This design was run with modified .lib files in place of the original ASAP7 PDK's. Gate delays, capacitances and power were changed (see the excerpt below), so these are not the results of the original ASAP7. The PDK's .lef, .gds and wire RC files are unchanged.

--- config.mk ---
export PLATFORM = asap7
export DESIGN_NAME = mem_stage_lsu
export DESIGN_NICKNAME = d
export VERILOG_FILES = /design/src/rtl/lsu_pkg.sv /design/src/rtl/lsu_lane_align.sv /design/src/rtl/mem_stage_lsu.sv
export SDC_FILE = /design/constraint.sdc
export NUM_CORES = 1
export LEC_CHECK = 0
export ABC_AREA = 1
export BUFFER_PORTS_ARGS = -buffer_cell BUFx2_ASAP7_75t_R
export CORE_ASPECT_RATIO = 0.6
export CORE_MARGIN = 1
export CORE_UTILIZATION = 45
export CORNER = TC
export DETAILED_ROUTE_END_ITERATION = 8
export GPL_ROUTABILITY_DRIVEN = 0
export MAX_ROUTING_LAYER = M5
export PLACE_DENSITY = 0.69
export SETUP_SLACK_MARGIN = 2.0
export SLEW_MARGIN = 15
export SYNTH_ARGS = -nofsm -noshare
export SYNTH_HDL_FRONTEND = slang
export SYNTH_SLANG_ARGS = --single-unit
export TC_NLDM_LIB_FILES = /design/modified/asap7sc7p5t_AO_RVT_TT_nldm_211120.lib /design/modified/asap7sc7p5t_INVBUF_RVT_TT_nldm_220122.lib /design/modified/asap7sc7p5t_OA_RVT_TT_nldm_211120.lib /design/modified/asap7sc7p5t_SIMPLE_RVT_TT_nldm_211120.lib /design/modified/asap7sc7p5t_SEQ_RVT_TT_nldm_220123.lib
--- constraint.sdc ---
# times in ps, capacitances in fF
create_clock -name clk -period 440 [get_ports clk]
set_input_delay 66 -clock clk [delete_from_list [all_inputs] [get_ports clk]]
set_output_delay 66 -clock clk [all_outputs]
set_load 10 [all_outputs]
--- src/rtl/lsu_pkg.sv ---
// Shared definitions for the MEM-stage load/store unit: op and state
// encodings plus the small decode helpers used at request acceptance.
package lsu_pkg;

  typedef enum logic [2:0] {
    LSU_LB  = 3'd0,
    LSU_LH  = 3'd1,
    LSU_LW  = 3'd2,
    LSU_LBU = 3'd3,
    LSU_LHU = 3'd4,
    LSU_SB  = 3'd5,
    LSU_SH  = 3'd6,
    LSU_SW  = 3'd7
  } lsu_op_e;

  typedef enum logic [2:0] {
    ST_IDLE   = 3'd0,
    ST_LOAD   = 3'd1,
    ST_STORE  = 3'd2,
    ST_RMW_RD = 3'd3,
    ST_RMW_WR = 3'd4,
    ST_FAULT  = 3'd5,
    ST_RESP   = 3'd6
  } lsu_state_e;

  function automatic logic is_store(lsu_op_e op);
    return (op == LSU_SB) || (op == LSU_SH) || (op == LSU_SW);
  endfunction

  // Halfwords need an even offset, words need offset 0; bytes always fit.
  function automatic logic align_ok(lsu_op_e op, logic [1:0] off);
    case (op)
      LSU_LH, LSU_LHU, LSU_SH: return ~off[0];
      LSU_LW, LSU_SW:          return (off == 2'b00);
      default:                 return 1'b1;
    endcase
  endfunction

endpackage

--- src/rtl/lsu_lane_align.sv ---
// Little-endian byte-lane steering: extracts/extends sub-word load data and
// merges sub-word store data into an existing memory word.
module lsu_lane_align
  import lsu_pkg::*;
(
  input  lsu_op_e     op,
  input  logic [1:0]  offset,
  input  logic [31:0] load_word,
  input  logic [31:0] old_word,
  input  logic [31:0] wdata,
  output logic [31:0] load_data,
  output logic [31:0] merged_word
);

  logic [7:0]  byte_sel;
  logic [15:0] half_sel;

  // Pick the addressed byte/half out of the read word and extend it.
  always_comb begin
    byte_sel  = load_word[{offset, 3'b000} +: 8];
    half_sel  = load_word[{offset[1], 4'b0000} +: 16];
    load_data = '0;
    case (op)
      LSU_LB:  load_data = {{24{byte_sel[7]}}, byte_sel};
      LSU_LH:  load_data = {{16{half_sel[15]}}, half_sel};
      LSU_LW:  load_data = load_word;
      LSU_LBU: load_data = {24'd0, byte_sel};
      LSU_LHU: load_data = {16'd0, half_sel};
      default: load_data = '0;
    endcase
  end

  // Replace only the addressed lane(s) of the old word with store data.
  always_comb begin
    merged_word = old_word;
    case (op)
      LSU_SB:  merged_word[{offset, 3'b000} +: 8]     = wdata[7:0];
      LSU_SH:  merged_word[{offset[1], 4'b0000} +: 16] = wdata[15:0];
      LSU_SW:  merged_word = wdata;
      default: merged_word = old_word;
    endcase
  end

endmodule

--- src/rtl/mem_stage_lsu.sv ---
// MEM-stage load/store unit in front of a word-indexed data memory.
//
//   state     | meaning
//   ----------+----------------------------------------------------------
//   ST_IDLE   | ready for a request; no memory activity
//   ST_LOAD   | read addressed word, extract/extend into resp_rdata
//   ST_STORE  | full-word write of captured store data
//   ST_RMW_RD | read old word for a sub-word store into merge register
//   ST_RMW_WR | write old word with selected lane(s) replaced
//   ST_FAULT  | misaligned or out-of-range request, no memory activity
//   ST_RESP   | resp_valid pulse, then back to idle
//
// Memory-side signals are decoded from the registered state only, so an
// asynchronous reset removes a pending write strobe immediately.
module mem_stage_lsu
  import lsu_pkg::*;
#(
  parameter int unsigned MEM_WORDS = 32,
  parameter int unsigned ADDR_W    = 32
) (
  input  logic              clk,
  input  logic              reset,
  input  logic              req_valid,
  output logic              req_ready,
  input  logic [2:0]        req_op,
  input  logic [ADDR_W-1:0] req_addr,
  input  logic [31:0]       req_wdata,
  output logic              resp_valid,
  output logic [31:0]       resp_rdata,
  output logic              resp_fault,
  output logic [31:0]       mem_access_addr,
  output logic [31:0]       mem_write_data,
  output logic              mem_write_en,
  output logic              mem_read_en,
  input  logic [31:0]       mem_read_data
);

  lsu_state_e        state;
  lsu_op_e           op_q;
  logic [ADDR_W-1:0] addr_q;
  logic [31:0]       wdata_q;
  logic [31:0]       old_q;

  lsu_op_e           req_op_e;
  logic [ADDR_W-3:0] req_widx;
  logic              range_ok;
  logic              req_fault;
  logic [31:0]       word_idx_q;
  logic [31:0]       load_data;
  logic [31:0]       merged_word;

  assign req_op_e   = lsu_op_e'(req_op);
  assign req_widx   = req_addr[ADDR_W-1:2];
  assign range_ok   = (64'(req_widx) <= 64'(MEM_WORDS));
  assign req_fault  = !align_ok(req_op_e, req_addr[1:0]) || !range_ok;
  assign word_idx_q = 32'(addr_q[ADDR_W-1:2]);

  assign req_ready  = (state == ST_IDLE);
  assign resp_valid = (state == ST_RESP);

  lsu_lane_align u_lane_align (
    .op          (op_q),
    .offset      (addr_q[1:0]),
    .load_word   (mem_read_data),
    .old_word    (old_q),
    .wdata       (wdata_q),
    .load_data   (load_data),
    .merged_word (merged_word)
  );

  // Sequencer: captures the request, routes it, and registers the response.
  always_ff @(posedge clk or posedge reset) begin
    if (reset) begin
      state      <= ST_IDLE;
      op_q       <= LSU_LB;
      addr_q     <= '0;
      wdata_q    <= '0;
      old_q      <= '0;
      resp_rdata <= '0;
      resp_fault <= 1'b0;
    end else begin
      case (state)
        ST_IDLE: begin
          if (req_valid) begin
            op_q    <= req_op_e;
            addr_q  <= req_addr;
            wdata_q <= req_wdata;
            if (req_fault)
              state <= ST_FAULT;
            else if (req_op_e == LSU_SW)
              state <= ST_STORE;
            else if (is_store(req_op_e))
              state <= ST_RMW_RD;
            else
              state <= ST_LOAD;
          end
        end
        ST_FAULT: begin
          resp_rdata <= '0;
          resp_fault <= 1'b1;
          state      <= ST_RESP;
        end
        ST_LOAD: begin
          resp_rdata <= load_data;
          resp_fault <= 1'b0;
          state      <= ST_RESP;
        end
        ST_STORE: begin
          resp_rdata <= '0;
          resp_fault <= 1'b0;
          state      <= ST_RESP;
        end
        ST_RMW_RD: begin
          old_q <= mem_read_data;
          state <= ST_RMW_WR;
        end
        ST_RMW_WR: begin
          resp_rdata <= '0;
          resp_fault <= 1'b0;
          state      <= ST_RESP;
        end
        ST_RESP: state <= ST_IDLE;
        default: state <= ST_IDLE;
      endcase
    end
  end

  // Memory port decode; address and data are forced to zero when idle.
  always_comb begin
    mem_read_en     = 1'b0;
    mem_write_en    = 1'b0;
    mem_access_addr = '0;
    mem_write_data  = '0;
    case (state)
      ST_LOAD, ST_RMW_RD: begin
        mem_read_en     = 1'b1;
        mem_access_addr = word_idx_q;
      end
      ST_STORE: begin
        mem_write_en    = 1'b1;
        mem_access_addr = word_idx_q;
        mem_write_data  = wdata_q;
      end
      ST_RMW_WR: begin
        mem_write_en    = 1'b1;
        mem_access_addr = word_idx_q;
        mem_write_data  = merged_word;
      end
      default: ;
    endcase
  end

endmodule

--- asap7_excerpts/config.mk ---
# Excerpt of asap7/config.mk
# The design's config.mk overrides what is set with ?=.
export DONT_USE_CELLS          = *x1p*_ASAP7* *xp*_ASAP7*
export DONT_USE_CELLS          += SDF* ICG*
export IO_PLACER_H             ?= M4
export IO_PLACER_V             ?= M5
export MIN_ROUTING_LAYER       ?= M2
export MIN_CLK_ROUTING_LAYER   ?= M4
export MAX_ROUTING_LAYER       ?= M7
--- asap7_excerpts/tech.lef ---
# Excerpt of asap7/lef/asap7_tech_1x_201209.lef
LAYER M2
  TYPE ROUTING ;
  DIRECTION HORIZONTAL ;
  WIDTH 0.018 ;
  PITCH 0.045 0.036 ;
END M2
LAYER M3
  TYPE ROUTING ;
  DIRECTION VERTICAL ;
  PITCH 0.036 ;
  WIDTH 0.018 ;
END M3
LAYER M4
  TYPE ROUTING ;
  DIRECTION HORIZONTAL ;
  PITCH 0.048 ;
  WIDTH 0.024 ;
END M4
LAYER M5
  TYPE ROUTING ;
  DIRECTION VERTICAL ;
  PITCH 0.048 ;
  WIDTH 0.024 ;
END M5
LAYER M6
  TYPE ROUTING ;
  DIRECTION HORIZONTAL ;
  PITCH 0.064 ;
  WIDTH 0.032 ;
END M6
LAYER M7
  TYPE ROUTING ;
  DIRECTION VERTICAL ;
  PITCH 0.064 ;
  WIDTH 0.032 ;
  TYPE ROUTING ;
  DIRECTION VERTICAL ;
END M7
# Excerpt of asap7/lef/asap7sc7p5t_28_R_1x_220121a.lef
SITE asap7sc7p5t
  CLASS CORE ;
  SIZE 0.054 BY 0.270 ;
END asap7sc7p5t
--- asap7_excerpts/setRC.tcl ---
# Excerpt of asap7/setRC.tcl
# kohm/um and fF/um, for estimates until the routed wires are extracted.
set_layer_rc -layer M2 -resistance 4.62311E-02 -capacitance 1.84542E-01
set_layer_rc -layer M3 -resistance 3.63251E-02 -capacitance 1.53955E-01
set_layer_rc -layer M4 -resistance 2.03083E-02 -capacitance 1.89434E-01
set_layer_rc -layer M5 -resistance 1.93005E-02 -capacitance 1.71593E-01
set_layer_rc -layer M6 -resistance 1.18619E-02 -capacitance 1.76146E-01
set_layer_rc -layer M7 -resistance 1.25311E-02 -capacitance 1.47030E-01
set_wire_rc -signal -resistance 3.23151E-02 -capacitance 1.73323E-01
set_wire_rc -clock -resistance 5.13971E-02 -capacitance 1.44549E-01
--- asap7_excerpts/modified/cells.lib ---
/* Modified .lib (not the original ASAP7 values) */
/* Excerpt of the modified library that the flow read. It holds, for a selection of cell families,
   the type with the most total area after synthesis of run 1. It also covers part of the worst
   setup path after synthesis of run 1. Delay tables are given for some arcs of that path, cut to
   the rows and columns near its slews and loads. Further tables are examples, with their first few
   index points only. All files have the units and conditions of the first. Other cells, attributes
   and tables are omitted. */
/* /design/modified/asap7sc7p5t_AO_RVT_TT_nldm_211120.lib (modified) */
library (asap7sc7p5t_AO_RVT_TT_nldm_211120) {
  delay_model : table_lookup;
  capacitive_load_unit (1,ff);
  leakage_power_unit : "1pW";
  time_unit : "1ps";
  voltage_unit : "1V";
  nom_voltage : 0.7;
  lu_table_template (delay_template_7x7_x1) {
    variable_1 : input_net_transition;
    variable_2 : total_output_net_capacitance;
  }
  cell (AO21x1_ASAP7_75t_R) {
    area : 0.08748;
    leakage_power () {
      value : 162.586;
    }
    pin (Y) {
      direction : output;
      function : "(A1 * A2) + (B)";
      timing () {
        related_pin : "A1";
        timing_sense : positive_unate;
        timing_type : combinational;
        cell_rise (delay_template_7x7_x1) {
          index_1 ("5, 10, 20");
          index_2 ("0.72, 1.44");
          values ( \
            "22.5502, 26.9762", \
            "24.0486, 28.4725", \
            "26.8009, 31.2295" \
          );
        }
      }
    }
    pin (A1) {
      direction : input;
      capacitance : 0.45594;
    }
    pin (A2) {
      direction : input;
      capacitance : 0.467416;
    }
    pin (B) {
      direction : input;
      capacitance : 0.468004;
    }
  }
}
/* /design/modified/asap7sc7p5t_INVBUF_RVT_TT_nldm_220122.lib (modified) */
library (asap7sc7p5t_INVBUF_RVT_TT_nldm_211120) {
  lu_table_template (delay_template_7x7_x1) {
    variable_1 : input_net_transition;
    variable_2 : total_output_net_capacitance;
  }
  cell (BUFx2_ASAP7_75t_R) {
    area : 0.0729;
    leakage_power () {
      value : 169.168;
    }
    pin (Y) {
      direction : output;
      function : "A";
    }
    pin (A) {
      direction : input;
      capacitance : 0.560993;
    }
  }
  cell (BUFx3_ASAP7_75t_R) {
    area : 0.08748;
    pin (Y) {
      direction : output;
      function : "A";
      timing () {
        related_pin : "A";
        timing_sense : positive_unate;
        timing_type : combinational;
        cell_fall (delay_template_7x7_x1) {
          index_1 ("40, 80");
          index_2 ("5.76, 11.52, 23.04");
          values ( \
            "55.4128, 66.1956, 86.4271", \
            "69.8629, 81.0146, 101.444" \
          );
        }
      }
    }
    pin (A) {
      direction : input;
      capacitance : 0.661069;
    }
  }
  cell (INVx1_ASAP7_75t_R) {
    area : 0.04374;
    leakage_power () {
      value : 38.3691;
    }
    pin (Y) {
      direction : output;
      function : "!A";
    }
    pin (A) {
      direction : input;
      capacitance : 0.471145;
    }
  }
  cell (INVx2_ASAP7_75t_R) {
    area : 0.05832;
    pin (Y) {
      direction : output;
      function : "!A";
      timing () {
        related_pin : "A";
        timing_sense : negative_unate;
        timing_type : combinational;
        cell_rise (delay_template_7x7_x1) {
          index_1 ("20, 40, 80");
          index_2 ("1.44, 2.88, 5.76");
          values ( \
            "15.8311, 21.1915, 29.7161", \
            "21.2625, 28.7194, 39.77", \
            "28.6356, 38.9569, 54.4834" \
          );
        }
      }
    }
    pin (A) {
      direction : input;
      capacitance : 0.906536;
    }
  }
  cell (INVx8_ASAP7_75t_R) {
    area : 0.1458;
    pin (Y) {
      direction : output;
      function : "!A";
      timing () {
        related_pin : "A";
        timing_sense : negative_unate;
        timing_type : combinational;
        cell_rise (delay_template_7x7_x1) {
          index_1 ("20, 40, 80");
          index_2 ("11.52, 23.04, 46.08");
          values ( \
            "21.7919, 30.5052, 47.0981", \
            "29.2283, 40.505, 57.7793", \
            "39.4121, 55.2442, 78.0984" \
          );
        }
      }
    }
    pin (A) {
      direction : input;
      capacitance : 3.50403;
    }
  }
}
/* /design/modified/asap7sc7p5t_OA_RVT_TT_nldm_211120.lib (modified) */
library (asap7sc7p5t_OA_RVT_TT_nldm_211120) {
  lu_table_template (delay_template_7x7_x1) {
    variable_1 : input_net_transition;
    variable_2 : total_output_net_capacitance;
  }
  cell (OA21x2_ASAP7_75t_R) {
    area : 0.10206;
    leakage_power () {
      value : 156.483;
    }
    pin (Y) {
      direction : output;
      function : "(A1 * B) + (A2 * B)";
      timing () {
        related_pin : "A1";
        timing_sense : positive_unate;
        timing_type : combinational;
        cell_rise (delay_template_7x7_x1) {
          index_1 ("5, 10, 20");
          index_2 ("1.44, 2.88");
          values ( \
            "23.1384, 27.184", \
            "24.8068, 28.8496", \
            "28.4381, 32.4195" \
          );
        }
      }
    }
    pin (A1) {
      direction : input;
      capacitance : 0.576871;
    }
    pin (A2) {
      direction : input;
      capacitance : 0.608287;
    }
    pin (B) {
      direction : input;
      capacitance : 0.59556;
    }
  }
}
/* /design/modified/asap7sc7p5t_SIMPLE_RVT_TT_nldm_211120.lib (modified) */
library (asap7sc7p5t_SIMPLE_RVT_TT_nldm_211120) {
  lu_table_template (delay_template_7x7_x1) {
    variable_1 : input_net_transition;
    variable_2 : total_output_net_capacitance;
  }
  power_lut_template (power_template_7x7_x1) {
    variable_1 : input_transition_time;
    variable_2 : total_output_net_capacitance;
  }
  cell (AND3x1_ASAP7_75t_R) {
    area : 0.08748;
    leakage_power () {
      value : 104.79;
    }
    pin (Y) {
      direction : output;
      function : "(A * B * C)";
      timing () {
        related_pin : "A";
        timing_sense : positive_unate;
        timing_type : combinational;
        cell_rise (delay_template_7x7_x1) {
          index_1 ("20, 40, 80");
          index_2 ("2.88, 5.76, 11.52");
          values ( \
            "64.1483, 85.0639, 125.577", \
            "73.1159, 94.0686, 134.515", \
            "84.8869, 106.257, 147.238" \
          );
        }
      }
    }
    pin (A) {
      direction : input;
      capacitance : 0.62514;
    }
    pin (B) {
      direction : input;
      capacitance : 0.586196;
    }
    pin (C) {
      direction : input;
      capacitance : 0.585427;
    }
  }
  cell (NAND2x1_ASAP7_75t_R) {
    area : 0.08748;
    leakage_power () {
      value : 68.4266;
    }
    pin (Y) {
      direction : output;
      function : "(!A) + (!B)";
      timing () {
        related_pin : "A";
        timing_sense : negative_unate;
        timing_type : combinational;
        cell_rise (delay_template_7x7_x1) {
          index_1 ("5, 10");
          index_2 ("0.72, 1.44");
          values ( \
            "14.7355, 18.9446", \
            "17.1713, 21.5187" \
          );
        }
      }
      internal_power () {
        related_pin : "B";
        rise_power (power_template_7x7_x1) {
          index_1 ("5, 10");
          index_2 ("0.72, 1.44, 2.88");
          values ( \
            "0.176444, 0.183463, 0.189148", \
            "0.169503, 0.175002, 0.181363" \
          );
        }
      }
    }
    pin (A) {
      direction : input;
      capacitance : 0.970379;
    }
    pin (B) {
      direction : input;
      capacitance : 0.970524;
    }
  }
  cell (NOR2x1_ASAP7_75t_R) {
    area : 0.08748;
    leakage_power () {
      value : 99.296;
    }
    pin (Y) {
      direction : output;
      function : "(!A * !B)";
      timing () {
        related_pin : "B";
        timing_sense : negative_unate;
        timing_type : combinational;
        cell_fall (delay_template_7x7_x1) {
          index_1 ("20, 40, 80");
          index_2 ("1.44, 2.88");
          values ( \
            "21.0644, 28.2111", \
            "27.7956, 37.2101", \
            "36.8639, 49.8482" \
          );
        }
      }
      internal_power () {
        related_pin : "B";
        rise_power (power_template_7x7_x1) {
          index_1 ("5, 10, 20");
          index_2 ("0.72, 1.44");
          values ( \
            "0.19843, 0.202319", \
            "0.192139, 0.198123", \
            "0.18782, 0.191008" \
          );
        }
      }
    }
    pin (A) {
      direction : input;
      capacitance : 0.881197;
    }
    pin (B) {
      direction : input;
      capacitance : 0.895118;
    }
  }
  cell (NOR2x2_ASAP7_75t_R) {
    area : 0.1458;
    pin (Y) {
      direction : output;
      function : "(!A * !B)";
      timing () {
        related_pin : "A";
        timing_sense : negative_unate;
        timing_type : combinational;
        cell_fall (delay_template_7x7_x1) {
          index_1 ("40, 80, 160");
          index_2 ("5.76, 11.52");
          values ( \
            "39.7512, 53.6639", \
            "53.5848, 72.1349", \
            "72.6147, 97.9884" \
          );
        }
      }
    }
    pin (A) {
      direction : input;
      capacitance : 1.6991;
    }
    pin (B) {
      direction : input;
      capacitance : 1.80473;
    }
  }
  cell (OR3x1_ASAP7_75t_R) {
    area : 0.08748;
    leakage_power () {
      value : 133.362;
    }
    pin (Y) {
      direction : output;
      function : "(A) + (B) + (C)";
      timing () {
        related_pin : "A";
        timing_sense : positive_unate;
        timing_type : combinational;
        cell_rise (delay_template_7x7_x1) {
          index_1 ("5, 10");
          index_2 ("0.72, 1.44, 2.88");
          values ( \
            "19.1588, 23.5656, 31.9402", \
            "21.5718, 25.9703, 34.3581" \
          );
        }
      }
    }
    pin (A) {
      direction : input;
      capacitance : 0.573764;
    }
    pin (B) {
      direction : input;
      capacitance : 0.53647;
    }
    pin (C) {
      direction : input;
      capacitance : 0.536748;
    }
  }
  cell (TIEHIx1_ASAP7_75t_R) {
    area : 0.04374;
    leakage_power () {
      value : 0.815455;
    }
    pin (H) {
      direction : output;
      function : "1";
    }
  }
  cell (XNOR2x2_ASAP7_75t_R) {
    area : 0.16038;
    leakage_power () {
      value : 170.307;
    }
    pin (Y) {
      direction : output;
      function : "(A * B) + (!A * !B)";
      timing () {
        related_pin : "A";
        timing_sense : positive_unate;
        timing_type : combinational;
        when : "B";
        cell_rise (delay_template_7x7_x1) {
          index_1 ("5, 10");
          index_2 ("1.44, 2.88");
          values ( \
            "26.5895, 31.0768", \
            "27.9914, 32.4782" \
          );
        }
      }
    }
    pin (A) {
      direction : input;
      capacitance : 0.807304;
    }
    pin (B) {
      direction : input;
      capacitance : 0.780489;
    }
  }
}
/* /design/modified/asap7sc7p5t_SEQ_RVT_TT_nldm_220123.lib (modified) */
library (asap7sc7p5t_SEQ_RVT_TT_nldm_220123) {
  lu_table_template (delay_template_7x7) {
    variable_1 : input_net_transition;
    variable_2 : total_output_net_capacitance;
  }
  power_lut_template (passive_power_template_7x1) {
    variable_1 : input_transition_time;
  }
  cell (DFFASRHQNx1_ASAP7_75t_R) {
    area : 0.37908;
    leakage_power () {
      value : 184.675;
    }
    pin (QN) {
      direction : output;
      function : "IQN";
      timing () {
        related_pin : "CLK";
        timing_sense : non_unate;
        timing_type : rising_edge;
        cell_fall (delay_template_7x7) {
          index_1 ("5, 10, 20");
          index_2 ("1.44, 2.88, 5.76");
          values ( \
            "82.5489, 95.4469, 114.516", \
            "84.9982, 97.9025, 116.972", \
            "89.768, 102.675, 121.748" \
          );
        }
      }
    }
    pin (CLK) {
      direction : input;
      capacitance : 0.36569;
      internal_power () {
        when : "(!D * !RESETN * !SETN * !QN)";
        rise_power (passive_power_template_7x1) {
          index_1 ("5, 10");
          values ( \
            "0.307066, 0.303724" \
          );
        }
      }
    }
    pin (D) {
      direction : input;
      capacitance : 0.443726;
    }
    pin (RESETN) {
      direction : input;
      capacitance : 0.584434;
    }
    pin (SETN) {
      direction : input;
      capacitance : 0.852766;
    }
    ff (IQN,IQNN) {
      clear : "!SETN";
      clocked_on : "CLK";
      next_state : "!D";
      preset : "!RESETN";
    }
  }
}
Results with the modified .lib:
# Yosys cells after proc, flatten, opt, wreduce, memory -nomap -nowiden
# Index checks and enable logic that the tools add are counted.
dict set report word_totals {
  regBits 135
  latchBits 0
  wordCells 72
  mem_count 0
  out_inout_bits 101
  rom_bits 0
  ramBits 0
  inputBits 102
}
dict set report op_classes {
  multipliers 0
  n_reduce_logical 19
  n_bitwise 1
  div 0
  n_shift 6
  order_cmp 1
  n_eq_ne 20
  n_addsub 2
  n_mux 16
}
# cell n
set ops {}
lappend ops {{one-hot mux 32 bit (5 select lines)} 1}
lappend ops {{one-hot mux 32 bit (2 select lines)} 2}
lappend ops {{one-hot mux 32 bit (3 select lines)} 1}
lappend ops {{bitwise mux 32 bit} 2}
lappend ops {{== test 3 bit (second input constant)} 11}
lappend ops {{variable shift 16 x 7 -> 32 bit (first input constant)} 1}
lappend ops {{variable shift 8 x 7 -> 32 bit (first input constant)} 1}
lappend ops {{indexed part select 16 x 7 -> 32 bit} 1}
lappend ops {{indexed part select 32 x 6 -> 16 bit} 1}
lappend ops {{indexed part select 32 x 6 -> 8 bit} 1}
lappend ops {{indexed part select 8 x 7 -> 32 bit} 1}
lappend ops {{less-or-equal comparator 30 x 6 -> 1 bit (second input constant)} 1}
lappend ops {{two-way mux 30 bit} 1}
lappend ops {{== test 3 x 2 -> 1 bit (second input constant)} 5}
lappend ops {{negation 5 -> 7 bit} 2}
lappend ops {{== test 3 x 1 -> 1 bit (second input constant)} 3}
lappend ops {{one-hot mux 3 bit (3 select lines)} 1}
lappend ops {{OR reduction 3 bit} 3}
lappend ops {{OR reduction 4 bit} 2}
lappend ops {{zero test 3 bit} 2}
lappend ops {{two-way mux 3 bit} 2}
lappend ops {{OR reduction 2 bit} 3}
lappend ops {{two-way mux 2 bit} 2}
lappend ops {{one-hot mux 1 bit (2 select lines)} 2}
lappend ops {{other kinds (8)} 13}

# Logic depth before layout (Yosys ltp)
# Gate-level depths: netlist of run 1.
dict set report depth {
  word_depth 8
  ltp_mapped 10
  depth_no_buf 9
}

# By module
# Synthesis of run 1 repeated with hierarchy kept, for this count alone.
dict set report unflattened {
  cells_unflattened 1137
  hier_area_um2 145.246
}
# module area_per_inst_um2 cells_per_inst instances seq_area_each_um2
set by_module_without_submodules {}
lappend by_module_without_submodules {mem_stage_lsu 97.467 640 1 51.176}
lappend by_module_without_submodules {lsu_lane_align 47.779 497 1 0.000}

# Least setup slack after synthesis of run 1
# Ideal clock, no wire load.
dict set report synth_path {
  path_kind {reg-to-output}
  startpoint {register state[1]}
  endpoint {output mem_access_addr[0]}
  n_path_buf 1
  stages_incl_launch_ff 8
  path_slack_ps -104.4
  arrival_ps 478.4
  cell_sequence {DFFASRHQNx1 > INVx2 > AND3x1 > NOR2x2 > INVx8 > NOR2x1 > BUFx3 > NOR2x1}
}
dict set report synth_between {
  elab_chain_cells 3
}
# element line
set synth_rtl {}
lappend synth_rtl {{from (decl)} mem_stage_lsu.sv:38} ;# lsu_state_e state;
lappend synth_rtl {{from (signal assigned)} mem_stage_lsu.sv:74} ;# state <= ST_IDLE;
lappend synth_rtl {{from (signal assigned)} mem_stage_lsu.sv:89} ;# state <= ST_FAULT;
lappend synth_rtl {{from (signal assigned)} mem_stage_lsu.sv:91} ;# state <= ST_STORE;
lappend synth_rtl {{== test 3 x 1 -> 1 bit (tied with other cells)} mem_stage_lsu.sv:134} ;# case (state)
lappend synth_rtl {{OR reduction 4 bit (no line) *} -}
lappend synth_rtl {{two-way mux 30 bit *} mem_stage_lsu.sv:134}
lappend synth_rtl {{to (decl)} mem_stage_lsu.sv:31} ;# output logic [31:0] mem_access_addr,
# Mark *: on every way between the ends. The rest lies on a longest branch, timed or not.

# Worst setup path in the final report of run 1
dict set report layout_path {
  startpoint {register state[0]}
  endpoint {output mem_access_addr[26]}
}
# Same word-level chain as after synthesis.

# The excerpt's cells in the synthesized netlist of run 1
# lib_cell n total_area_um2
set synth_cells_by_type {}
lappend synth_cells_by_type {DFFASRHQNx1 135 51.176}
lappend synth_cells_by_type {NOR2x1 137 11.985}
lappend synth_cells_by_type {NAND2x1 133 11.635}
lappend synth_cells_by_type {OA21x2 100 10.206}
lappend synth_cells_by_type {AO21x1 50 4.374}
lappend synth_cells_by_type {INVx1 85 3.718}
lappend synth_cells_by_type {BUFx2 48 3.499}
lappend synth_cells_by_type {OR3x1 18 1.575}
lappend synth_cells_by_type {AND3x1 16 1.400}
lappend synth_cells_by_type {INVx2 11 0.642}
lappend synth_cells_by_type {BUFx3 5 0.437}
lappend synth_cells_by_type {NOR2x2 2 0.292}
lappend synth_cells_by_type {XNOR2x2 1 0.160}
lappend synth_cells_by_type {INVx8 1 0.146}
lappend synth_cells_by_type {TIEHIx1 1 0.044}
lappend synth_cells_by_type {{other types (18)} 166 21.287}
lappend synth_cells_by_type {total 909 122.574}

# Slew, load and delay along the worst setup path after synthesis of run 1
# Ideal clock, no wire load.
dict set report synth_launch {
  path_kind {reg-to-output}
  launch_clock_arrival_ps 0.0
}
# lib_cell arc edges input_transition_ps fanout load_cap_fF arc_delay_ps t_out_ps
set synth_arcs {}
lappend synth_arcs {DFFASRHQNx1 {CLK to QN} {rise to fall} 0.0 3 2.05 85.6 85.6}
lappend synth_arcs {INVx2 {A to Y} {fall to rise} 45.7 6 4.08 35.0 120.6}
lappend synth_arcs {AND3x1 {A to Y} {rise to rise} 40.9 3 3.69 79.3 199.9}
lappend synth_arcs {NOR2x2 {A to Y} {rise to fall} 68.4 9 7.96 56.1 256.0}
lappend synth_arcs {INVx8 {A to Y} {fall to rise} 62.7 4 14.00 38.0 294.0}
lappend synth_arcs {NOR2x1 {B to Y} {rise to fall} 45.0 3 1.98 32.6 326.6}
lappend synth_arcs {BUFx3 {A to Y} {fall to fall} 67.5 10 8.93 71.4 398.0}
lappend synth_arcs {NOR2x1 {B to Y} {fall to rise} 41.9 1 10.00 80.4 478.4}
dict set report synth_path_end {
  arrival_ps 478.4
  t_required_ps 374.0
  path_slack_ps -104.4
}

Results with the modified .lib:
==> metrics.md, run 1 <==
| Metric | Value |
|---|---|
| Status | `complete, but fails checks` |
| Failing checks | `negative setup slack` |
| Grt M2 use | `31.9%` |
| Arrival @ worst endpoint | `569 ps` |
| Leakage | `179 nW` |
| Share of layout cells above drive strength 1 | `50.4%` |
| Synthesized area | `123 um^2` |
| Worst EP required | `374 ps` |
| Vias in the first global route | `10058` |
| Critical path fanouts, max | `16` |
| DIE WIDTH | `23.3 um` |
| Skew-Pair Late Insertion Delay | `136 ps` |
| Fin crit period | `635 ps` |
| YS warnings | `1` |
| Total power draw | `3.51 mW` |
| Post-synthesis async set-or-reset flop share | `100%` |
| Worst ir drop on vdd | `8.79 mV` |
| Bufs on Longest Clock Path | `2` |
| Routing usage on M4 | `4.67%` |
| Sequential share of the synthesized area | `41.8%` |
| First drt pass iteration count | `4` |
| CP peak stage delay | `111 ps` |
| F_max | `1.57 GHz` |
| Die Area | `345 um^2` |
| Final nets | `1612` |
| Hold Fails Final Rpt | `0` |
| Util after Layout | `69.8%` |
| Rows | `47` |
| Slowest CP cell | `DFFASRHQNx1` |
| Initial Util | `45.4%` |
| WS Path Type | `flip-flop to primary output` |
| Initial detailed-routing violation count | `185` |
| Hold crit path type | `input port to flip-flop` |
| Worst slack at placement | `-59.6 ps` |
| Slew Viols, Final | `0` |
| Reg2Reg Capture Point | `wdata_q[28]` |
| Gate count after technology mapping | `909` |
| Internal reg-to-reg setup slack | `-126 ps` |
| Root buffer cell | `BUFx8` |
| CTS clk-pin slew, worst paths | `21 ps` |
| CTS HTree Levels | `4` |
| RSZ-0062 raised after global routing | `yes` |
| Crit path cell chain | `AND3x4 > NOR2x2 > INVx8 > NOR2x2 > BUFx12f > NOR2x2 > BUFx6f` |
| Final setup viols | `186` |
| Mean number of vias per cell | `6.86` |
| Total number of vias | `11096` |
| Reg-to-Reg Start | `state[0]` |
| Slew headroom | `40.2%` |
| DRT Wirelength | `3740 um` |
| Hold Crit Depth | `4` |
| Largest net degree at the start of global routing | `58` |
| CP endpoint kind | `primary output` |
| Gr busiest metal | `M2` |
| Area Growth Syn to Fin | `53.8%` |
| Port bufs | `200` |
| PwrDens | `18600 nW/um^2` |
| Antenna Diode Count | `0` |
| M4 routed WL | `533 um` |
| M2 wire length | `1400 um` |
| Yosys cell types | `33` |
| Floorplan Core Area | `270 um^2` |
| CTS tree | `done` |
| Ports | `203` |
| Die H | `14.8 um` |
| Critical Path Most Common Cell | `NOR2x2` |
| M3 usage | `23.0%` |
| DR DRC count | `0` |
| Fillcell total | `1295` |
| Final period util | `144%` |
| M3 wire len | `1660 um` |
| Gr usage total | `16.6%` |
| DP HPWL | `2530 um` |
| Clock Skew | `9.21 ps` |
| # clock sinks | `135` |
| Wire per inst | `2.31 um` |
| Yosys reg bits | `135` |
| Top_reg_cell synth | `DFFASRHQNx1` |
| Number of buffers created by CTS | `17` |
| Syn avg cell area | `0.135 um^2` |
| Reg2reg path depth | `10` |
| Post-route setup slack | `-195 ps` |
| Hold Crit Start | `mem_read_data[30]` |
| Overflow left after global routing | `0` |
| Max-cap viol count | `0` |
| Global-route wire length before repair | `5420 um` |
| Startpoint types | `flip-flop` |
| Worst Hold Path EP | `old_q[30]` |
| Least-Margin Pin Slew | `191 ps` |
| Post-route ant nets | `0` |
final cells by class:
cell class / instances / area [um^2] / share of cell area (%)
Tap cell: 94 / 2.74 / 1.45
Clock buffer: 25 / 6.24 / 3.31
Timing Repair Buffer: 501 / 49.7 / 26.4
Inverter: 98 / 4.83 / 2.56
Tie cell: 137 / 5.99 / 3.18
Sequential cell: 135 / 51.2 / 27.1
Multi-Input combinational cell: 619 / 67.1 / 35.6
Clock inverter: 7 / 0.627 / 0.333
Timing Repair inverter: 1 / 0.102 / 0.0541
synthesized netlist by cell type (2+ instances only):
library cell | number | share of area (%)
BUFx3 | 5 | 0.36
NOR3x1 | 17 | 2.2
OAI22x1 | 27 | 3.2
OA211x2 | 2 | 0.19
AO22x1 | 9 | 0.96
NAND3x1 | 2 | 0.26
NAND2x2 | 10 | 1.2
AND2x2 | 5 | 0.36
NOR2x2 | 2 | 0.24
INVx2 | 11 | 0.52
AND3x1 | 16 | 1.1
AOI211x1 | 2 | 0.29
OR3x1 | 18 | 1.3
INVx1 | 85 | 3.0
OAI21x1 | 61 | 5.8
BUFx2 | 48 | 2.9
AO21x1 | 50 | 3.6
NAND2x1 | 133 | 9.5
DFFASRHQNx1 | 135 | 42
BUFx6f | 3 | 0.36
AOI21x1 | 14 | 1.3
NOR2x1 | 137 | 9.8
OR2x2 | 8 | 0.57
OA21x2 | 100 | 8.3
flip-flops by register name (all words and copies together) (netlist names):
signal      cells
resp_fault      1
wdata_q        32
op_q            3
state           3
old_q          32
resp_rdata     32
addr_q         32
worst max path at each step:
| stage | startpoint | end |
|---|---|---|
| after floorplan | state[2] | mem_access_addr[0] |
| after global placement | op_q[1] | mem_write_data[13] |
| after detailed placement | state[2] | mem_write_data[22] |
| after CTS | op_q[1] | mem_write_data[4] |
| after global routing | state[0] | mem_access_addr[26] |
| final | state[0] | mem_access_addr[26] |
logic make-up (layout without fill, tap and decap cells):
logic type	after synthesis	count (layout)	share of synthesized area, %
AND/OR/NAND/NOR	349	351	26.6
AO/OA/AOI/OAI	265	266	23.7
buffers and inverters	156	632	7.61
flip-flops	135	135	41.8
other	2	137	0.0714
XOR/XNOR	2	2	0.262
layer usage:
layer	share of wire [%]	vias up
M1	-	4010
M2	37	6010
M3	44	909
M4	14	167
M5	3.9	0
M6	0	0
M7	0	-
worst max-delay path: cells and delay by family (launching register included):
kind | cells | cell delay, ps
buf+inv | 3 | 117
flops | 1 | 111
simple gates | 4 | 187
stage by stage:
stage / setup TNS (ps) / hold slack, ps / cell area, um^2 / cells
after floorplan: -3811 / 74.4 / 132 / 1044
after global placement: -3208 / 78.7 / 151 / 1350
after detailed placement: -3503 / 78.5 / 151 / 1350
after CTS: -14420 / 1.81 / 182 / 1584
after global routing: -22940 / 1.22 / 189 / 1617
final: -20835 / 6.38 / 189 / 1617
power by group:
group	switching [mW]	leakage (nW)	internal (mW)
combinational	1.45	152	0.873
clock	0.160	12.4	0.233
sequential	0.155	15.0	0.649
timing repair:
| item | 4_1_cts | 5_1_grt |
|---|---|---|
| gates resized for setup | 251 | 87 |
| hold buffers | 175 | 1 |
| pin swaps | 29 | 14 |
| hold endpoints to repair | 162 | 1 |
| endpoints found under the setup margin | 128 | 198 |
| setup buffers | 14 | 17 |
| cloned | 13 | 18 |
layout by cell type (no fill, tap or decap), drive strengths merged, types with 14 or more instances in the layout:
cell / instances
AND3: 16
AO21: 50
AOI21: 14
BUF: 526
DFFASRHQN: 135
INV: 106
NAND2: 144
NOR2: 140
NOR3: 17
OA21: 100
OAI21: 61
OAI22: 27
OR3: 18
TIEHI: 135
Power figures use the tool's default switching activity.
==> run 2, diff against run 1 <==
BUFFER_PORTS_ARGS = -buffer_cell BUFx4_ASAP7_75t_R   (was -buffer_cell BUFx2_ASAP7_75t_R)
CORE_MARGIN = not set   (was 1)
Results with the modified .lib:
==> run 2 against run 1 <==
Compared with the run above:
- critical path depth grew 1
- sequential power shrank 1%
- power decreased by 0.28%
- setup slack worse by 3.7 ps
- the run still ends with negative setup slack unresolved
- non-clock buffer count decreased by 25
- global-route usage grew 0.12 points
- clock skew shrank 0.68 ps
- critical endpoint is now mem_access_addr[21]
- clock power is 3% lower
- combinational power hardly changed
- hold slack got worse by 3.4 ps
- wire length decreased by 0.24%
- largest cell class unchanged
==> metrics.md, run 2 (synthesized netlist as in run 1, its figures left out) <==
| Metric | Value |
|---|---|
| Status | `complete, but fails checks` |
| Failing checks | `negative setup slack` |
| Vias in the first global route | `9931 (-1.3%)` |
| Initial Util | `45.4% (unchanged)` |
| M3 wire len | `1640 um (-1.2%)` |
| DR DRC count | `0 (unchanged)` |
| Mean number of vias per cell | `6.93 (+0.96%)` |
| Max-cap viol count | `0 (unchanged)` |
| Port bufs | `200 (unchanged)` |
| Final setup viols | `194 (+4.3%)` |
| Register area | `51.2 um^2 (unchanged)` |
| Crit path depth | `8 (+1)` |
| RSZ-0062 raised after global routing | `yes` |
| Worst EP required | `374 ps (about the same)` |
| Post-route setup slack | `-199 ps (-3.68 ps)` |
| Startpoint types | `flip-flop` |
| F_max | `1.57 GHz (-0.58%)` |
| Least-Margin Pin Slew | `140 ps (-51.0 ps)` |
| Post-route cell area | `189 um^2 (+0.42%)` |
| Crit path cell chain | `BUFx3 > AND3x4 > NOR2x2 > INVx8 > NOR2x2 > BUFx24 > NOR2x2 > BUFx6f` |
| M4 routed WL | `504 um (-5.4%)` |
| M2 wire length | `1460 um (+3.8%)` |
| Share of layout cells above drive strength 1 | `48.2% (-2.2 points)` |
| Fillcell total | `1364 (+5.3%)` |
| Post-route ant nets | `0 (unchanged)` |
| DP HPWL | `2610 um (+3.2%)` |
| Critical Path Most Common Cell | `NOR2x2` |
| Multi-input gate area | `66.1 um^2 (-1.6%)` |
| Gr usage total | `16.7% (+0.12 points)` |
| Overflow left after global routing | `0 (unchanged)` |
| CTS HTree Levels | `4 (unchanged)` |
| Skew-Pair Late Insertion Delay | `135 ps (about the same)` |
| Hold crit path type | `input port to flip-flop` |
| First drt pass iteration count | `4 (unchanged)` |
| WS Path Type | `flip-flop to primary output` |
| CTS tree | `done` |
| Hold Crit Depth | `4 (unchanged)` |
| Critical path fanouts, max | `8 (-8)` |
| Total power draw | `3.50 mW (-0.28%)` |
| Area Growth Syn to Fin | `54.5%` |
| Critical path buffer and inverter count | `4 (+1)` |
| Rows | `47 (unchanged)` |
| Leakage | `186 nW (+3.5%)` |
| Final period util | `145% (+0.84 points)` |
| CP endpoint kind | `primary output` |
| Arrival @ worst endpoint | `573 ps (+4 ps)` |
| Global-route wire length before repair | `5430 um (+0.33%)` |
| Reg2reg path depth | `12 (+2)` |
| Slowest CP cell | `DFFASRHQNx1` |
| Worst ir drop on vdd | `8.77 mV (-0.22%)` |
| Number of buffers created by CTS | `17 (unchanged)` |
| Fin crit period | `639 ps (+3.68 ps)` |
| Floorplan Core Area | `270 um^2 (unchanged)` |
| # clock sinks | `135 (unchanged)` |
| Root buffer cell | `BUFx8` |
| Wire per inst | `2.34 um (+1.4%)` |
| CP peak stage delay | `96 ps (-15 ps)` |
| Commonest non-fill, non-tap cell in the layout | `BUFx2` |
| Ports | `203 (unchanged)` |
| Initial detailed-routing violation count | `177 (-4.3%)` |
| Finished Layout Cells | `1591 (-1.6%)` |
| DP Cell Count | `1351 (+0.074%)` |
| Cell Area, Placed | `158 um^2 (+4.5%)` |
| Family with the most delay on the worst path | `buffers and inverters` |
| Slew headroom | `56.1% (+16 points)` |
| Most frequent cells in the layout | `BUFx2 (163), DFFASRHQNx1 (135), TIEHIx1 (135), BUFx4 (134), NAND2x1 (111)` |
| Antenna Diode Count | `0 (unchanged)` |
| DRT Wirelength | `3730 um (-0.24%)` |
| DIE WIDTH | `23.3 um (unchanged)` |
| Largest net degree at the start of global routing | `46 (-21%)` |
| Die Area | `345 um^2 (unchanged)` |
| PwrDens | `18500 nW/um^2 (-0.70%)` |
| Slew Viols, Final | `0 (unchanged)` |
| Final nets | `1588 (-1.5%)` |
| Die H | `14.8 um (unchanged)` |
| Clock Skew | `8.54 ps (-0.677 ps)` |
| Hold Fails Final Rpt | `0 (unchanged)` |
| Bufs on Longest Clock Path | `2 (unchanged)` |
| CTS clk-pin slew, worst paths | `21 ps (about the same)` |
| Total number of vias | `11022 (-0.67%)` |
-- run 2: cell type report --
cell class	count	share of cell area (%)
multi-input cells	620	34.9
repair buffers	476	27.4
flip-flops and latches	135	27.0
clock buffers	24	3.23
tie cells	137	3.16
inverters	98	2.53
well taps	94	1.45
clock inverters	6	0.239
repair inverters	1	0.0539
-- run 2: what timing repair did --
action,in CTS,in global routing
cloned,10,15
gates resized for setup,177,47
setup buffers,11,18
pin swaps,8,23
hold buffers,155,5
endpoints found under the hold margin,124,5
setup endpoints to repair,108,177
-- run 2: where the power goes --
group | internal, mW | switching [mW] | leakage, nW | total [mW]
logic | 0.890 | 1.44 | 159 | 2.33
registers | 0.649 | 0.147 | 15.0 | 0.796
clock network | 0.227 | 0.152 | 12.1 | 0.379
total | 1.77 | 1.74 | 186 | 3.50
-- run 2: final timing paths --
| path | slack (ps) | from | end |
|---|---|---|---|
| worst max-delay path | -199 | state[2] | mem_access_addr[21] |
| worst min-delay path | 3 | mem_read_data[6] | resp_rdata[6] |
| worst max register to register | -110 | state[2] | resp_rdata[19] |
| worst min register to register | 79 | resp_rdata[9] | resp_rdata[9] |
| max in group asynchronous | 247 | reset | old_q[10] |
| min in group asynchronous | 18 | reset | resp_rdata[12] |
-- run 2: layer usage --
metal	up-vias	part of all wire (%)	GRT usage, %
M1	3961	-	-
M5	0	3.6	3.14
M4	159	14	5.06
M7	-	0	-
M6	0	0	-
M3	844	44	23.0
M2	6058	39	32.3
-- run 2: worst register-to-register path, stage delays in order (launching register included) --
cell and delay (ps):
DFFASRHQNx1 96, BUFx3 49, AND3x4 55, NOR2x2 33, INVx8 17, BUFx6f 33
BUFx12f 30, BUFx12f 31, BUFx6f 32, NOR2x2 43, BUFx6f 71, NAND2x2 19
OAI21x1 10
-- run 2: through the flow --
stage,hold slack (ps),setup WS (ps),utilization (%),TNS [ps]
after floorplan,74.4,-72.6,-,-3811
after global placement,78.9,-57.7,58.5,-3853
after detailed placement,79.2,-59.7,58.5,-4167
after CTS,0.0961,-198,67.9,-13474
after global routing,0.359,-217,70.1,-21244
final,3.02,-199,70.1,-19074
==> run 3, diff against run 2 <==
PLACE_DENSITY = 0.8   (was 0.69)
Results with the modified .lib:
==> run 3 against run 2 <==
Compared with the run above:
- the run still ends with negative setup slack unresolved
- maximum frequency up 1.6%
- non-clock buffer count shrank 28
- clock power decreased by 2%
- combinational power decreased by 3%
- critical endpoint is now mem_access_addr[24]
- highest routed layer unchanged
- largest power group unchanged
- critical path depth is the same
==> metrics.md, run 3 (synthesized netlist as in run 1, its figures left out) <==
| Metric | Value |
|---|---|
| Post-route cell area | `184 um^2 (-2.6%)` |
| Critical Path Most Common Cell | `NOR2x2` |
| Post-route setup slack | `-189 ps (+9.89 ps)` |
| Reg2reg path depth | `12 (unchanged)` |
| Total number of vias | `10781 (-2.2%)` |
| Skew-Pair Late Insertion Delay | `133 ps (-2 ps)` |
| Mean number of vias per cell | `6.91 (-0.31%)` |
| Multi-input gate area | `65.4 um^2 (-1.1%)` |
| Slew headroom | `44.3% (-12 points)` |
| Root buffer cell | `BUFx8` |
| Post-route ant nets | `0 (unchanged)` |
| Max-cap viol count | `0 (unchanged)` |
| M4 routed WL | `578 um (+15%)` |
| Share of layout cells above drive strength 1 | `46.6% (-1.5 points)` |
| Initial detailed-routing violation count | `199 (+12%)` |
| Ports | `203 (unchanged)` |
| Hold Fails Final Rpt | `0 (unchanged)` |
| Startpoint types | `flip-flop` |
| Slowest CP cell | `DFFASRHQNx1` |
| Port bufs | `200 (unchanged)` |
| DRT Wirelength | `3660 um (-2.0%)` |
| Wire per inst | `2.34 um (about the same)` |
| Fillcell total | `1227 (-10%)` |
| DIE WIDTH | `23.3 um (unchanged)` |
| Floorplan Core Area | `270 um^2 (unchanged)` |
| PwrDens | `18600 nW/um^2 (+0.41%)` |
| DP Cell Count | `1350 (-0.074%)` |
| CP endpoint kind | `primary output` |
| Worst EP required | `374 ps (about the same)` |
| Gr usage total | `17.0% (+0.24 points)` |
| Worst ir drop on vdd | `9.01 mV (+2.6%)` |
| # clock sinks | `135 (unchanged)` |
| Final period util | `143% (-2.2 points)` |
| Bufs on Longest Clock Path | `2 (unchanged)` |
| M3 wire len | `1630 um (-0.37%)` |
| Global-route wire length before repair | `5520 um (+1.6%)` |
| CTS clk-pin slew, worst paths | `20 ps (about the same)` |
| Failing checks | `negative setup slack` |
| Clock Skew | `7.61 ps (-0.927 ps)` |
| Antenna Diode Count | `0 (unchanged)` |
| Die Area | `345 um^2 (unchanged)` |
| Rows | `47 (unchanged)` |
| Status | `complete, but fails checks` |
| CTS HTree Levels | `4 (unchanged)` |
| Final setup viols | `181 (-6.7%)` |
| Finished Layout Cells | `1561 (-1.9%)` |
| Final nets | `1557 (-2.0%)` |
| Overflow left after global routing | `0 (unchanged)` |
| Die H | `14.8 um (unchanged)` |
| Commonest non-fill, non-tap cell in the layout | `BUFx2` |
| Number of buffers created by CTS | `17 (unchanged)` |
| Area Growth Syn to Fin | `50.5%` |
| Vias in the first global route | `10015 (+0.85%)` |
| DP HPWL | `2600 um (-0.46%)` |
| CP peak stage delay | `105 ps (+10 ps)` |
| Least-Margin Pin Slew | `178 ps (+38.0 ps)` |
| F_max | `1.59 GHz (+1.6%)` |
| Register area | `51.2 um^2 (unchanged)` |
| First drt pass iteration count | `4 (unchanged)` |
| Critical path buffer and inverter count | `4 (unchanged)` |
| Largest net degree at the start of global routing | `48 (+4.3%)` |
| DR DRC count | `0 (unchanged)` |
| Arrival @ worst endpoint | `563 ps (-10 ps)` |
| Fin crit period | `629 ps (-9.89 ps)` |
| Hold crit path type | `input port to flip-flop` |
| Family with the most delay on the worst path | `simple AND/OR/NAND/NOR gates` |
| Cell Area, Placed | `157 um^2 (-0.39%)` |
| M2 wire length | `1310 um (-10%)` |
| Most frequent cells in the layout | `BUFx2 (150), DFFASRHQNx1 (135), TIEHIx1 (135), BUFx4 (134), NAND2x1 (119)` |
| Leakage | `175 nW (-6.0%)` |
| Crit path depth | `8 (unchanged)` |
| Initial Util | `45.4% (unchanged)` |
| Critical path fanouts, max | `8 (unchanged)` |
| WS Path Type | `flip-flop to primary output` |
| CTS tree | `done` |
| Crit path cell chain | `INVx2 > AND3x4 > NOR2x2 > INVx8 > NOR2x2 > BUFx6f > NOR2x2 > BUFx6f` |
| RSZ-0062 raised after global routing | `yes` |
| Slew Viols, Final | `0 (unchanged)` |
| Hold Crit Depth | `3 (-1)` |
-- run 3: cell count changes in the layout (fill, tap and decap cells not counted), moves of 3 or more --
cell,delta
BUFx12f,-3
NAND2x2,-10
NAND2x1,+8
BUFx4f,+3
BUFx2,-13
INVx2,+3
BUFx6f,-9
BUFx3,-3
-- run 3: final cells by class --
type,instances,share of cell area [%]
multi-input cells,617,35.4
flip-flops and latches,135,27.7
repair buffers,448,25.9
tie cells,137,3.25
clock buffers,21,3.13
inverters,98,2.64
well taps,94,1.49
clock inverters,10,0.356
repair inverters,1,0.0632
-- run 3: routing by layer --
metal	vias to the layer above	track usage (%)	share of wire [%]
M6	0	-	0
M3	963	23.6	45
M2	5768	31.9	36
M4	153	5.44	16
M7	-	-	0
M5	0	3.44	3.8
M1	3897	-	-
-- run 3: what timing repair did --
item	CTS	global route
gates cloned	10	1
gates resized for setup	178	12
pin swaps	30	3
setup buffers	16	4
endpoints found under the setup margin	103	198
hold buffers	142	8
hold endpoints to repair	129	8
-- run 3: final timing paths --
kind	end	from	slack, ps
worst min-delay path	wdata_q[26]	req_wdata[26]	4
max in group asynchronous	wdata_q[9]	reset	242
min in group asynchronous	resp_rdata[3]	reset	25
worst max-delay path	mem_access_addr[24]	state[1]	-189
worst min register to register	resp_rdata[9]	resp_rdata[9]	79
worst max register to register	resp_rdata[30]	state[1]	-116
-- run 3: tightest hold or removal path: cells and delay by family --
kind	cells	cell delay, ps
AO/OA/AOI/OAI	1	26
buffers and inverters	1	35
AND/OR/NAND/NOR	1	32
-- run 3: per-stage QoR --
step                      setup WS (ps)  power (mW)  utilization (%)  hold slack, ps  TNS (ps)
after floorplan                   -72.6        2.36                -            74.4     -3811
after global placement            -59.1        2.76             58.3            78.7     -3319
after detailed placement          -63.8        2.78             58.3            78.2     -3508
after CTS                          -185        3.39             67.7           0.201    -16807
after global routing               -208        3.52             68.3           0.499    -22141
final                              -189        3.43             68.3            4.34    -19761
-- run 3: report_power, final --
| group | internal, mW | switching (mW) | total, mW |
|---|---|---|---|
| clock network | 0.218 | 0.152 | 0.370 |
| registers | 0.649 | 0.146 | 0.795 |
| logic | 0.843 | 1.42 | 2.26 |
| total | 1.71 | 1.72 | 3.43 |
